### config.mk
export PLATFORM = ihp-sg13g2
export DESIGN_NAME = run_length_encoder_moore
export DESIGN_NICKNAME = d
export VERILOG_FILES = /design/src/rtl/rle_pkg.sv /design/src/rtl/run_length_encoder_moore.sv
export SDC_FILE = /design/constraint.sdc
export NUM_CORES = 1
export LEC_CHECK = 0
export ABC_AREA = 1
export CAP_MARGIN = 10
export CORE_MARGIN = 18
export CORE_UTILIZATION = 60
export DETAILED_ROUTE_END_ITERATION = 10
export DONT_BUFFER_PORTS = 1
export PLACE_DENSITY = 0.8
export SETUP_SLACK_MARGIN = 0.4
export SYNTH_ARGS = -nofsm -noshare
export SYNTH_HDL_FRONTEND = slang
export SYNTH_SLANG_ARGS = --single-unit
export TNS_END_PERCENT = 50
### constraint.sdc
create_clock -name clock -period 1.4 [get_ports clock]
set_input_delay 0.28 -clock clock [delete_from_list [all_inputs] [get_ports clock]]
set_output_delay 0.28 -clock clock [all_outputs]
set_load 0.005 [all_outputs]
### src/rtl/rle_pkg.sv
// Shared types and constants for the run-length encoder.
// Latency: n/a (types only).
// Backpressure: n/a (types only).
package rle_pkg;

   localparam int SYM_W = 7;
   localparam logic [SYM_W-1:0] MAX_RUN  = 7'd127;
   localparam logic [SYM_W-1:0] IDLE_SYM = 7'd0;

   // data[7]=1 -> count word (data[6:0] = run length)
   // data[7]=0 -> literal word (data[6:0] = symbol)
   typedef struct packed {
      logic [7:0] data;
      logic       valid;
   } out_st;

   typedef enum logic [1:0] {
      IDLE,
      FIRST,
      REPEAT
   } state_t;

endpackage

### src/rtl/run_length_encoder_moore.sv
// Streaming run-length encoder: literal per run, plus total length when N>=2.
// Latency: literal 1 cycle after first symbol (2 if deferred); count 1 cycle after run end.
// Backpressure: none; consumer must accept every valid cycle.
//
// Ports:
//   clock   - rising-edge clock
//   reset   - synchronous active-high reset
//   dataIn  - 7-bit symbol sampled every cycle, 0 = idle
//   dataOut - registered {data[7:0], valid} word stream
module run_length_encoder_moore
   import rle_pkg::*;
(
   input  logic             clock,
   input  logic             reset,
   input  logic [SYM_W-1:0] dataIn,
   output out_st            dataOut
);

   state_t           State, state_nxt;
   logic [SYM_W-1:0] count, count_nxt;
   logic [SYM_W-1:0] sym, sym_nxt;
   logic             pend_vld, pend_vld_nxt;
   logic [7:0]       pend_dat, pend_dat_nxt;
   out_st            out_nxt;

   logic       in_idle;
   logic       run_open;
   logic       same_sym;
   logic       at_max;
   logic       close_run;
   logic       start_run;
   logic       emit_cnt;
   logic [7:0] cnt_word;
   logic [7:0] lit_word;

   // Run boundary decode. A 128th identical symbol both closes the
   // current run and opens a fresh one, which keeps count from wrapping.
   assign in_idle   = (dataIn == IDLE_SYM);
   assign run_open  = (State != IDLE);
   assign same_sym  = (dataIn == sym);
   assign at_max    = (count == MAX_RUN);
   assign close_run = run_open && (in_idle || !same_sym || at_max);
   assign start_run = !in_idle && (!run_open || !same_sym || at_max);
   // Only runs of length >= 2 (REPEAT) carry a count word.
   assign emit_cnt  = close_run && (State == REPEAT);
   assign cnt_word  = {1'b1, count};
   assign lit_word  = {1'b0, dataIn};

   always_comb begin
      state_nxt    = State;
      count_nxt    = count;
      sym_nxt      = sym;
      out_nxt      = '0;
      pend_vld_nxt = 1'b0;
      pend_dat_nxt = 8'h00;

      // Word arbitration: pending literal, then closing count, then new
      // literal. The single loser (if any) is parked in the pending slot.
      if (pend_vld) begin
         out_nxt = '{data: pend_dat, valid: 1'b1};
         if (emit_cnt) begin
            pend_vld_nxt = 1'b1;
            pend_dat_nxt = cnt_word;
         end else if (start_run) begin
            pend_vld_nxt = 1'b1;
            pend_dat_nxt = lit_word;
         end
      end else if (emit_cnt) begin
         out_nxt = '{data: cnt_word, valid: 1'b1};
         if (start_run) begin
            pend_vld_nxt = 1'b1;
            pend_dat_nxt = lit_word;
         end
      end else if (start_run) begin
         out_nxt = '{data: lit_word, valid: 1'b1};
      end

      // Run tracking.
      if (in_idle) begin
         state_nxt = IDLE;
         count_nxt = '0;
      end else if (start_run) begin
         state_nxt = FIRST;
         count_nxt = 7'd1;
         sym_nxt   = dataIn;
      end else begin
         state_nxt = REPEAT;
         count_nxt = count + 7'd1;
      end
   end

   always_ff @(posedge clock) begin
      if (reset) begin
         State    <= IDLE;
         count    <= '0;
         sym      <= '0;
         pend_vld <= 1'b0;
         pend_dat <= 8'h00;
         dataOut  <= '0;
      end else begin
         State    <= state_nxt;
         count    <= count_nxt;
         sym      <= sym_nxt;
         pend_vld <= pend_vld_nxt;
         pend_dat <= pend_dat_nxt;
         dataOut  <= out_nxt;
      end
   end

   // Three simultaneous words would need a second pending slot; the run
   // structure guarantees this never happens.
   pend_overflow_chk: assert property (
      @(posedge clock) disable iff (reset) !(pend_vld && emit_cnt && start_run)
   );

endmodule

==> impl_results.md <==
- Req. time, crit path: approximately 1.5 ns
- # Taps: 0
- Lkg Pwr: ~89 nW
- Fmax: 788 MHz
- Worst slack at placement: approximately 0.11 ns
- Cells after Synth: about 180
- Setup TNS: 0 ns
- Nets@finish: between 200 and 300
- Pre-Repair DR Iteration Count: 4
- YS warnings: 1
- Worst path slowest cell: dfrbpq_2
- Root buffer cell: buf_4
- Area of the die: between 10000 and 15000 µm²
- Height of the die: approximately 110 µm
- Commonest non-fill, non-tap cell in the layout: tiehi
- DR vias: between 1000 and 1500
- Area grow syn2layout: 25.1%
- Post-Synthesis Cell Area: around 3000 µm²
- Vias in the first global route: ~1300
- CTS sink cnt: 34
- RSZ-0062 raised after global routing: yes
- Area post-placement: around 3200 µm²
- IO Port Bufs: 0
- Core area: between 4000 and 5000 µm²
- Fraction of layout cells with a size suffix above 1: a little under a fifth
- Routed Wire Length: 5110 µm
- Crit-path max cell delay: 0.20 ns
- Initial DRC count: 56
- Crit path cell chain: nand2_2 > nor3_2 > nand4_1 > buf_1 > nand3_1 > nand2_2 > buf_1 > o21ai_1 > nand3_1 > nand2_1
- Slew @ Worst Pin: 0.297 ns
- Max-slew violations: 0
- Final WS setup: about 0.13 ns
- Max Buffers Root-to-Sink: 2
- PwrDens: 519 nW/µm²
- Routed WL per cell: 20.0 µm
- Final Core Density: between 70% and 80%
- Hold Fails Final Rpt: 0
- Outcome: finished, final reports clean
- Via density: ~5.4
- Pins over their fanout limit: 0
- GRT overflow: 0
- Row count: 18
- Yosys cell types: 24
- Worst Path Max Fanout: 5
- H-tree level count: 3
- CTS tree: done
- # IOs: 18
- Clock skew: 0.0117 ns
- GRT Overall Usage: 6.82%
- Die width: ~110 µm
- Final worst path period share: between 90% and 100%
- WP data arrival: 1.37 ns
- Seq/Total Area, Yosys: between 50% and 60%
- Final setup fails: 0
- CP Class: reg -> reg
- Mapped Avg Cell Area: 16.0 µm²
- Power Total: roughly 1.9 mW
- Initial core utilization: about three fifths
- Most frequent cells in the layout: 34 x tiehi, 31 x nand2_1, 26 x dfrbpq_1, 22 x buf_1, 21 x inv_1
- Post-route insts no fill: approximately 260
- Cells after DPL: between 200 and 250
- Worst setup EP type: register
- DP Wirelength: 3740 µm
- Crit start category: register
- TritonCTS Buffers: 9
- Post-route DRC violation count: 0
- Slew headroom: 88.1%
- ANT nets after route: 0
- Clk Latency, worst-skew pair: ~0.23 ns
- Clock Pin Slew Worst Setup and Hold Paths: around 0.05 ns
- Hold slack: approximately 0.098 ns
- Antenna diode count: 0
- Initial antenna violation count: 0
- First-pass GRT wire length: 8120 µm
- Post-route cell area: 3670 µm²
- MaxCap Viol Count: 0
- #FFs+latches synth: 34
- GPL Wtd Cong: 0.490
- Worst min-delay path class: in -> reg
- Max VDD drop: 0.00617 V
- Largest net degree at the start of global routing: 14
- Min cycle time layout: around 1.3 ns
area by class of cell:
class	instances	area [µm²]
fill	189	1070
tie	34	247
clock inverter	6	32.7
timing repair buffer	29	281
clock buffer	9	131
sequential	34	1680
multi-input combinational	126	1180
inverter	18	118
critical path, delay by kind of cell (launching register included):
kind | cells | cell delay (ns)
AND/OR/NAND/NOR | 7 | 0.64
flip-flops | 1 | 0.20
AO/OA/AOI/OAI | 1 | 0.07
buffers and inverters | 2 | 0.23
registers in the layout (all words and copies together), names as in the netlist:
signal,flops
State,2
count,7
dataOut,9
pend_dat,8
pend_vld,1
sym,7
power by group:
group          total [mW]  switching, mW  internal [mW]
clock               0.485          0.237          0.248
combinational      0.0724         0.0442         0.0282
sequential           1.35        0.00955           1.34
cells in the mapped netlist (all sizes together):
master / instances / share of area (%)
buf: 4 / 1.6
a21oi: 10 / 3.3
xor2: 4 / 2.0
inv: 18 / 3.4
o21ai: 9 / 2.8
xnor2: 3 / 1.5
nand2: 35 / 8.9
nand4: 1 / 0.37
nand2b: 8 / 2.5
nor3: 8 / 3.0
dfrbpq: 34 / 57
nand3: 18 / 5.6
a21o: 2 / 0.87
tiehi: 1 / 0.25
nor2: 26 / 6.6
nor4: 1 / 0.37
and2: 1 / 0.31
path summary, 6_finish.rpt:
check	startpoint	end	slack [ns]	depth (start not counted)
worst min-delay path	reset	pend_vld	0.1	1
worst max register to register	count[0]	dataOut[4]	0.13	10
worst max-delay path	count[0]	dataOut[4]	0.13	10
worst min register to register	pend_dat[2]	dataOut[3]	0.28	2
timing repair:
action | 4_1_cts | 5_1_grt
pin swaps | 13 | 7
endpoints found under the setup margin | 34 | 34
setup buffers | 9 | 10
gates cloned | 0 | 0
gates resized for setup | 20 | 13
hold buffers | 0 | 0
layer usage:
metal	track usage [%]	wire length [µm]	up-vias
Metal1	-	-	724
Metal2	18.2	2690	601
Metal3	9.83	2070	58
Metal4	0.352	354	0
Metal5	0	0	-
cells by family after synthesis:
logic type                share of synthesized area, %
and+or+nand+nor                                   27.5
DFF                                               56.8
buffers and inverters                             5.01
AOI/OAI and AO/OA                                 6.93
xor gates and xnor gates                          3.47
other                                            0.248
(Power assumes the default switching activity.)
